### src/rtl/result_tx_fsm_if.sv
// ============================================================================
//  Module      : result_tx_fsm_if
//  Description : Bundles the frame-start request, result FIFO read port,
//                UART byte-send handshake and frame status flags of
//                result_tx_fsm.
//  Revision    : 1.0 - initial release
// ============================================================================
`default_nettype none

interface result_tx_fsm_if;
    logic        start;
    logic [3:0]  N;
    logic        fifo_empty;
    logic [15:0] fifo_data;
    logic        pop;
    logic        tx_busy;
    logic        tx_send;
    logic [7:0]  tx_data;
    logic        busy;
    logic        done;
    logic        err;

    // The framer drives the strobes and status flags.
    modport master (
        input  start, N, fifo_empty, fifo_data, tx_busy,
        output pop, tx_send, tx_data, busy, done, err
    );

    // The environment supplies requests, FIFO data and UART status.
    modport slave (
        output start, N, fifo_empty, fifo_data, tx_busy,
        input  pop, tx_send, tx_data, busy, done, err
    );
endinterface

`default_nettype wire

### src/rtl/result_tx_fsm.sv
// ============================================================================
//  Module      : result_tx_fsm
//  Description : Serialises a frame of 16-bit results from a FIFO into UART
//                bytes: FE, {0,N}, hi/lo per result, [checksum], EF.
//                Optional feature macro: RESULT_CHECKSUM_EN adds a CSUM byte
//                (XOR of length byte and all data bytes sent) before the tail.
//  Revision    : 1.0 - initial release
// ============================================================================
`default_nettype none

module result_tx_fsm (
    input  wire logic       clk,
    input  wire logic       rst,
    result_tx_fsm_if.master bus
);

    typedef enum logic [3:0] {
        S_IDLE    = 4'd0,
        S_HDR     = 4'd1,
        S_LEN     = 4'd2,
        S_POP     = 4'd3,
        S_WAIT    = 4'd4,
        S_SEND_HI = 4'd5,
        S_SEND_LO = 4'd6,
        S_TAIL    = 4'd7,
`ifdef RESULT_CHECKSUM_EN
        S_DONE    = 4'd8,
        S_CSUM    = 4'd9
`else
        S_DONE    = 4'd8
`endif
    } state_t;

    localparam logic [7:0] c_hdr_byte  = 8'hFE;
    localparam logic [7:0] c_tail_byte = 8'hEF;

    // State entered once the data phase ends (normally, N=0 or underflow).
`ifdef RESULT_CHECKSUM_EN
    localparam state_t c_end_state = S_CSUM;
`else
    localparam state_t c_end_state = S_TAIL;
`endif

    state_t      r_state;
    logic        r_gap;     // second cycle of a send state: strobe out, no new send
    logic [3:0]  r_limit;
    logic [4:0]  r_count;   // 5 bits so N=15 reaches its limit without wrapping
    logic [15:0] r_hold;
`ifdef RESULT_CHECKSUM_EN
    logic [7:0]  r_csum;
`endif

    logic [7:0]  w_byte;
    logic        w_is_send;

    // Byte presented by the current send state.
    always_comb begin
        w_byte    = 8'h00;
        w_is_send = 1'b1;
        case (r_state)
            S_HDR:     w_byte = c_hdr_byte;
            S_LEN:     w_byte = {4'h0, r_limit};
            S_SEND_HI: w_byte = r_hold[15:8];
            S_SEND_LO: w_byte = r_hold[7:0];
            S_TAIL:    w_byte = c_tail_byte;
`ifdef RESULT_CHECKSUM_EN
            S_CSUM:    w_byte = r_csum;
`endif
            default:   w_is_send = 1'b0;
        endcase
    end

    // Frame sequencer with registered strobes. The pop for a result is issued
    // as POP is entered, so the strobe is high during POP and the read data is
    // present during WAIT where it gets captured.
    always_ff @(posedge clk) begin
        if (rst) begin
            r_state     <= S_IDLE;
            r_gap       <= 1'b0;
            r_limit     <= 4'h0;
            r_count     <= 5'd0;
            r_hold      <= 16'h0000;
`ifdef RESULT_CHECKSUM_EN
            r_csum      <= 8'h00;
`endif
            bus.pop     <= 1'b0;
            bus.tx_send <= 1'b0;
            bus.tx_data <= 8'h00;
            bus.busy    <= 1'b0;
            bus.done    <= 1'b0;
            bus.err     <= 1'b0;
        end else begin
            bus.pop     <= 1'b0;
            bus.tx_send <= 1'b0;
            bus.done    <= 1'b0;

            if (w_is_send) begin
                if (!r_gap) begin
                    if (!bus.tx_busy) begin
                        bus.tx_send <= 1'b1;
                        bus.tx_data <= w_byte;
                        r_gap       <= 1'b1;
`ifdef RESULT_CHECKSUM_EN
                        if (r_state == S_LEN || r_state == S_SEND_HI ||
                            r_state == S_SEND_LO) begin
                            r_csum <= r_csum ^ w_byte;
                        end
`endif
                    end
                end else begin
                    r_gap <= 1'b0;
                end
            end

            case (r_state)
                S_IDLE: begin
                    if (bus.start) begin
                        r_limit  <= bus.N;
                        r_count  <= 5'd0;
                        bus.err  <= 1'b0;
                        bus.busy <= 1'b1;
`ifdef RESULT_CHECKSUM_EN
                        r_csum   <= 8'h00;
`endif
                        r_state  <= S_HDR;
                    end
                end
                S_HDR: begin
                    if (r_gap) r_state <= S_LEN;
                end
                S_LEN: begin
                    if (r_gap) begin
                        if (r_limit == 4'h0) begin
                            r_state <= c_end_state;
                        end else begin
                            bus.pop <= !bus.fifo_empty;
                            r_state <= S_POP;
                        end
                    end
                end
                S_POP: begin
                    if (bus.pop) begin
                        r_state <= S_WAIT;
                    end else begin
                        bus.err <= 1'b1;
                        r_state <= c_end_state;
                    end
                end
                S_WAIT: begin
                    r_hold  <= bus.fifo_data;
                    r_state <= S_SEND_HI;
                end
                S_SEND_HI: begin
                    if (r_gap) r_state <= S_SEND_LO;
                end
                S_SEND_LO: begin
                    if (r_gap) begin
                        r_count <= r_count + 5'd1;
                        if ((r_count + 5'd1) == {1'b0, r_limit}) begin
                            r_state <= c_end_state;
                        end else begin
                            bus.pop <= !bus.fifo_empty;
                            r_state <= S_POP;
                        end
                    end
                end
`ifdef RESULT_CHECKSUM_EN
                S_CSUM: begin
                    if (r_gap) r_state <= S_TAIL;
                end
`endif
                S_TAIL: begin
                    if (r_gap) begin
                        bus.done <= 1'b1;
                        r_state  <= S_DONE;
                    end
                end
                S_DONE: begin
                    bus.busy <= 1'b0;
                    r_state  <= S_IDLE;
                end
                default: begin
                    bus.busy <= 1'b0;
                    r_gap    <= 1'b0;
                    r_state  <= S_IDLE;
                end
            endcase
        end
    end

endmodule

`default_nettype wire

### src/flat_wrapper.sv
// flat-port wrapper written by rule: the top's interface ports become plain ports
module result_tx_fsm_flat 
  (clk, rst, bus_start, bus_N, bus_fifo_empty, bus_fifo_data, bus_tx_busy, bus_pop, bus_tx_send, bus_tx_data, bus_busy, bus_done, bus_err);
  result_tx_fsm_if bus_i ();
  input  wire logic clk;
  input  wire logic rst;
  input wire logic [$bits(bus_i.start)-1:0] bus_start;
  input wire logic [$bits(bus_i.N)-1:0] bus_N;
  input wire logic [$bits(bus_i.fifo_empty)-1:0] bus_fifo_empty;
  input wire logic [$bits(bus_i.fifo_data)-1:0] bus_fifo_data;
  input wire logic [$bits(bus_i.tx_busy)-1:0] bus_tx_busy;
  output wire logic [$bits(bus_i.pop)-1:0] bus_pop;
  output wire logic [$bits(bus_i.tx_send)-1:0] bus_tx_send;
  output wire logic [$bits(bus_i.tx_data)-1:0] bus_tx_data;
  output wire logic [$bits(bus_i.busy)-1:0] bus_busy;
  output wire logic [$bits(bus_i.done)-1:0] bus_done;
  output wire logic [$bits(bus_i.err)-1:0] bus_err;
  assign bus_i.start = bus_start;
  assign bus_i.N = bus_N;
  assign bus_i.fifo_empty = bus_fifo_empty;
  assign bus_i.fifo_data = bus_fifo_data;
  assign bus_i.tx_busy = bus_tx_busy;
  assign bus_pop = bus_i.pop;
  assign bus_tx_send = bus_i.tx_send;
  assign bus_tx_data = bus_i.tx_data;
  assign bus_busy = bus_i.busy;
  assign bus_done = bus_i.done;
  assign bus_err = bus_i.err;
  result_tx_fsm u_core (.clk(clk), .rst(rst), .bus(bus_i));
endmodule
### config.mk
export PLATFORM = asap7
export DESIGN_NAME = result_tx_fsm_flat
export DESIGN_NICKNAME = d
export VERILOG_FILES = /design/src/rtl/result_tx_fsm_if.sv /design/src/rtl/result_tx_fsm.sv /design/src/flat_wrapper.sv
export SDC_FILE = /design/constraint.sdc
export NUM_CORES = 1
export LEC_CHECK = 0
export BUFFER_PORTS_ARGS = -buffer_cell BUFx2_ASAP7_75t_R
export CAP_MARGIN = 40
export CELL_PAD_IN_SITES_DETAIL_PLACEMENT = 0
export CELL_PAD_IN_SITES_GLOBAL_PLACEMENT = 1
export CORE_MARGIN = 2.5
export CORE_UTILIZATION = 41
export CORNER = TC
export CTS_CLUSTER_SIZE = 25
export DETAILED_ROUTE_END_ITERATION = 10
export PLACE_DENSITY_LB_ADDON = 0.1
export SETUP_SLACK_MARGIN = 2.0
export SLEW_MARGIN = 20
export SYNTH_ARGS = -nofsm -noshare
export SYNTH_HDL_FRONTEND = slang
export SYNTH_SLANG_ARGS = --single-unit
export TNS_END_PERCENT = 100
### constraint.sdc
# times in ps, capacitances in fF
create_clock -name clk -period 252 [get_ports clk]
set_input_delay 75.6 -clock clk [delete_from_list [all_inputs] [get_ports clk]]
set_output_delay 75.6 -clock clk [all_outputs]
set_load 5 [all_outputs]
* Yosys cells after proc, flatten, opt, wreduce, memory -nomap -nowiden *
Index checks and enable logic that the tools add are counted.

operators by class
  add/sub/neg operators = 1
  multiply operators = 0
  divide/modulo/power cells = 0
  magnitude comparators = 0
  equal/unequal tests = 16
  shift operators = 0
  mux-type cells = 28
  bitwise operators = 6
  reduce and logical (&&, ||, !) cells = 17

operators with widths
  operator                                                         count
  8-bit one-hot mux with 5 select lines                            1
  4-bit one-hot mux with 8 select lines                            1
  4-bit 2-to-1 mux                                                 6
  4-bit by 3-bit == test with 1-bit output, second input constant  4
  1-bit 2-to-1 mux                                                 11
  5-bit 2-to-1 mux                                                 2
  2-bit by 1-bit != test with 1-bit output, second input constant  5
  5-bit one-hot mux with 2 select lines                            1
  3-bit AND reduction                                              3
  9-bit OR reduction                                               1
  4-bit by 2-bit == test with 1-bit output, second input constant  2
  4-bit logical NOT                                                2
  7-bit OR reduction                                               1
  3-bit 2-to-1 mux                                                 2
  1-bit NOT                                                        6
  1-bit one-hot mux with 2 select lines                            3
  6-bit AND reduction                                              1
  2-bit OR reduction                                               3
  5-bit by 1-bit adder with 5-bit output, second input constant    1
  5-bit by 4-bit == test with 1-bit output                         1
  5-bit OR reduction                                               1
  4-bit by 1-bit == test with 1-bit output, second input constant  1
  4-bit == test, second input constant                             1
  2-bit != test, second input constant                             2
  other kinds (4)                                                  6

word-level totals
  register bits after elaboration = 43
  bits in latches = 0
  bits in writable memories = 0
  memory bits (read-only) = 0
  input port bits = 25
  output and inout bits = 13
  logic and storage cells = 79
  memories = 0

* Logic depth before layout (Yosys ltp) *
  word-level depth = 5
  gate-level depth with buffers = 7
  gate-level depth less buffers = 5

* Worst setup path before layout *
Ideal clock, no wire load.

  kind = reg-to-reg
  start = reg u_core.r_count[1]
  end = reg u_core.r_state[2]
  library setup time = 19.3 ps
  arrival = 241.0 ps
  required time = 232.7 ps
  slack = -8.4 ps
  stages on the path, launching flop included = 6
  period minus slack after synthesis = 260.4 ps
  cell sequence = DFFHQNx1 > OR3x1 > XNOR2x2 > AND5x1 > AND3x1 > AO211x2

on the way
  cells in the longest elaborated chain, start to end = 5

ends and longest elaborated chain
  element                                   RTL line              text
  start, declared                           result_tx_fsm.sv:47   logic [4:0] r_count;
  start signal, assigned                    result_tx_fsm.sv:158  r_count <= r_count + 5'd1;
  5-bit by 1-bit adder with 5-bit output    result_tx_fsm.sv:159  if ((r_count + 5'd1) == {1'b0, r_limit}) begin
  5-bit by 4-bit == test with 1-bit output  result_tx_fsm.sv:159
  3-bit 2-to-1 mux                          result_tx_fsm.sv:159
  4-bit 2-to-1 mux                          result_tx_fsm.sv:157  if (r_gap) begin
  4-bit one-hot mux with 8 select lines     result_tx_fsm.sv:115  case (r_state)
  end signal, assigned                      result_tx_fsm.sv:134  r_state <= c_end_state;
  end signal, assigned                      result_tx_fsm.sv:146  r_state <= c_end_state;
  end signal, assigned                      result_tx_fsm.sv:160  r_state <= c_end_state;
  end, declared                             result_tx_fsm.sv:44   state_t r_state;

No other way between the ends. The select of a mux whose other input is x is not followed.
A chain may end at the register's enable or synchronous reset.

* Worst setup path after layout *
  start = reg u_core.r_state[1]
  end = reg u_core.r_count[3]

on the way
  cells in the longest elaborated chain, start to end = 3
  elaborated cells on any way between the ends = 7
  classes of those cells = eq/ne: 3; mux: 1; reduce/logical: 3

ends and longest elaborated chain
  element                                                                               RTL line
  4-bit by 3-bit == test with 1-bit output / 4-bit logical NOT (equally long branches)  result_tx_fsm.sv:115
  2-bit by 1-bit != test with 1-bit output (no line) (tied with other cells)            n/a
  3-bit AND reduction (no line)                                                         n/a

Several ways; a longest one is shown, not always the timed one.

==> impl_metrics.csv <==
group,metric,value,unit
floorplanning,pin_count,38,
global_routing,grt_max_degree,33,
drt,dr.pass1.iters,3,
timing,slew_violations,0,
final_layout,syn2layout_area_growth,23.98,%
timing,post-route-worst-setup-slack,2.067,ps
setup_path,critPathMaxFanout,11,
run,drv_cap,0,
pwr,internal_power,0.4924,mW
drt,m3_length,321,µm
timing,setup-violations-final,0,
logic_synthesis,seq_area_frac_synth,0.3958,
pwr,p_sw_frac,0.3593,
final_layout,nets,325,
global_routing,first_global_vias,2068,
setup_path,crit_path_end_kind,"flop",
min_path,hold_depth,2,
timing,rsz0062_at_grt,"true",
clock_network,clockBufferDepth,2,
logic_synthesis,syn-instance-count,233,
pwr,clock_power_share,0.148,
floorplanning,initial_core_util,0.4327,
setup_path,crit_type,"reg -> reg",
timing,period_share,0.9918,
logic_synthesis,synth_seq_cells,43,
final_layout,instances_no_fill,363,
floorplanning,coreArea,73.22,µm²
logic_synthesis,yosys_warnings,1,
drt,via_count,2361,
global_routing,grt_remaining_overflow,0,
drt,wl_m2,275,µm
setup_path,setup.worst_path.start_class,"flop",
timing,hold_violations,0,
final_layout,final_core_util,0.5364,
timing,worst_pin_slew,55.64,ps
setup_path,critPathMostFrequentCell,"BUFx6f",
clock_network,cts_buffers,5,
min_path,whs_endpoint,"u_core.r_hold[7]",
place,dp_cells,344,
floorplanning,rows,31,
place,hpwl,522.2,µm
pwr,p_total,0.7686,mW
pwr,p_switching,0.2762,mW
setup_path,cp_cell_sequence,"BUFx6f > BUFx6f > OR4x1 > OR2x2 > AO221x1 > INVx2",
setup_path,r2r_slack,2,ps
drt,drc,0,
drt,wl_per_cell,1.898,µm
timing,period_minus_slack,249.9,ps
logic_synthesis,synth_top_area_share,0.3958,
setup_path,slowest_delay,60,ps
final_layout,drive_above_1_share,0.5050,
logic_synthesis,synth_area,31.68,µm²
place,place.gp.congestion,0.5649,
floorplanning,dieArea,190.2,µm²
global_routing,track_usage,0.04278,
timing,clock-skew-final,4.694,ps
status,status,"completed",
clock_network,h-tree-depth,2,
final_layout,n_antenna_cell,0,
global_routing,grt_pass1_wl,1070,µm
min_path,hold_class,"in -> reg",
drt,viasPerCell,6.504,
logic_synthesis,yosys.area.top_type,"DFFHQNx1",
logic_synthesis,yosys-top-cells-area,"DFFHQNx1 (40%), OA211x2 (9.9%), NAND2x1 (6.9%)",
setup_path,slowest_stage,"DFFHQNx1",
place,io_buffers,37,
drt,drt_iter0_markers,26,
pwr,peakVddDrop,0.003932,V
logic_synthesis,synthDistinctLibCells,34,
pwr,pwr-share-seq,0.391,
clock_network,cts_root_buf,"BUFx2",
setup_path,required,297,ps
place,pre_cts_ws,-0.3939,ps
clock_network,clk_latency,55,ps
setup_path,timing.rr.start,"u_core.r_state[1]",
clock_network,hold_buffers,0,
clock_network,path_clk_slew,41,ps
pwr,pwr-share-comb,0.461,
setup_path,r2r_end,"u_core.r_count[3]",
logic_synthesis,synth.avg_cell_area,0.1360,µm²
pwr,power_density,19570,nW/µm²
setup_path,arrival,294,ps
final_layout,n_fill_cell,403,
clock_network,clock-sinks,43,
pwr,p_leak,38.31,nW
floorplanning,die-width,13.79,µm
logic_synthesis,syn_nets,258,
setup_path,reg2reg_depth,6,
min_path,hp-start,"bus_fifo_data[7]",
clock_network,tritoncts,"built",
timing,fmax,4001,MHz
drt,final_antenna_net_count,0,
drt,wirelength,689,µm
floorplanning,die_h,13.79,µm
drt,wl_m4,72,µm
timing,maxSlewHeadroom,0.8261,
-- cells by family after synthesis --
group	Yosys count	synth area share
xor gates and xnor gates	7	0.03590
and+or+nand+nor	76	0.2264
buffers and inverters	43	0.08514
DFF	43	0.3958
AOI/OAI and AO/OA	64	0.2568
-- sequential cells by signal, summed over array words and instances, names as in the netlist, 4 cells and up --
signal,count
u_core.bus.tx_data,8
u_core.r_count,5
u_core.r_hold,16
u_core.r_limit,4
u_core.r_state,4
-- routing by layer --
metal,GRT usage,share of wire
M7,0,0
M6,0,0
M5,0.01212,0.029
M4,0.02484,0.10
M3,0.07981,0.47
M2,0.09192,0.40
-- worst max path at each step --
| stage | from | endpoint | slack, ps | cells past startpoint |
|---|---|---|---|---|
| 6_report | u_core.r_state[1] | u_core.r_count[3] | 2 | 6 |
| 5_1_grt | u_core.r_state[1] | u_core.r_count[3] | -2 | 6 |
| 4_1_cts | u_core.r_count[0] | u_core.r_state[2] | 2 | 5 |
| 3_5_place_dp | u_core.r_count[0] | u_core.r_state[2] | -0.4 | 5 |
| 3_3_place_gp | u_core.r_count[0] | u_core.r_state[2] | 4 | 5 |
| 2_1_floorplan | u_core.r_count[1] | u_core.r_state[2] | -6 | 5 |
-- critical path: cells and delay by family, from the launching register on --
| kind | cells | cell delay, ps |
|---|---|---|
| AND/OR/NAND/NOR | 2 | 84 |
| flip-flops | 1 | 60 |
| buffers and inverters | 3 | 58 |
| AO/OA/AOI/OAI | 1 | 33 |
-- power groups by stage --
stage / registers, mW / clock network [mW] / logic [mW]
floorplan: 0.310 / 0 / 0.268
CTS: 0.301 / 0.117 / 0.337
detailed placement: 0.311 / 0 / 0.336
finish: 0.301 / 0.114 / 0.354
global placement: 0.312 / 0 / 0.336
global route: 0.303 / 0.121 / 0.372
-- layout by cell type, fill, tap and decap left out, types with 2 or more instances in the layout --
cell type,instances
BUFx6f,5
NAND2x2,3
OA21x2,12
BUFx3,33
AOI221x1,6
OR2x2,2
BUFx2,42
NOR2x1,5
NAND2x1,23
AND5x1,4
OAI22x1,3
XNOR2x2,5
INVx1,26
OA22x2,6
OA211x2,27
AND4x1,6
OR4x1,6
OR3x1,10
AND3x1,6
AO21x1,4
AOI21x1,2
AND2x2,7
DFFHQNx1,43
-- stage by stage --
| stage | setup TNS (ps) | area (µm²) | hold WS, ps |
|---|---|---|---|
| floorplan | -5.844 | 31.68 | 58.91 |
| global placement | 0 | 37.37 | 61.63 |
| detailed placement | -0.3939 | 37.37 | 60.99 |
| CTS | 0 | 38.39 | 41.37 |
| global route | -2.615 | 39.28 | 38.61 |
| finish | 0 | 39.28 | 44.33 |
-- cell type report --
cell class	instances	area, µm²	area share
timing repair buffer	75	6.313	0.1607
tap	62	1.808	0.04603
clock buffer	7	0.6853	0.01745
multi-input combinational	147	16.58	0.4221
clock inverter	1	0.07290	0.001856
sequential	43	12.54	0.3192
inverter	28	1.283	0.03267
-- cell usage after synthesis, drive strengths merged --
cell	instances
AND2	7
AND3	6
AND4	7
AND5	4
AO21	4
AO211	1
AO221	1
AOI21	2
AOI22	1
AOI221	6
BUF	15
DFFHQN	43
INV	28
NAND2	26
NOR2	6
NOR3	1
OA21	12
OA211	27
OA22	6
OAI21	1
OAI22	3
OR2	2
OR3	10
OR4	7
XNOR2	6
XOR2	1
-- repair_timing --
| item | in CTS | in global routing |
|---|---|---|
| endpoints found under the setup margin | 3 | 13 |
| gates cloned | 0 | 0 |
| pin swaps | 0 | 7 |
| setup buffers | 3 | 8 |
| resized for setup | 0 | 3 |
Power figures use the tool's default switching activity.
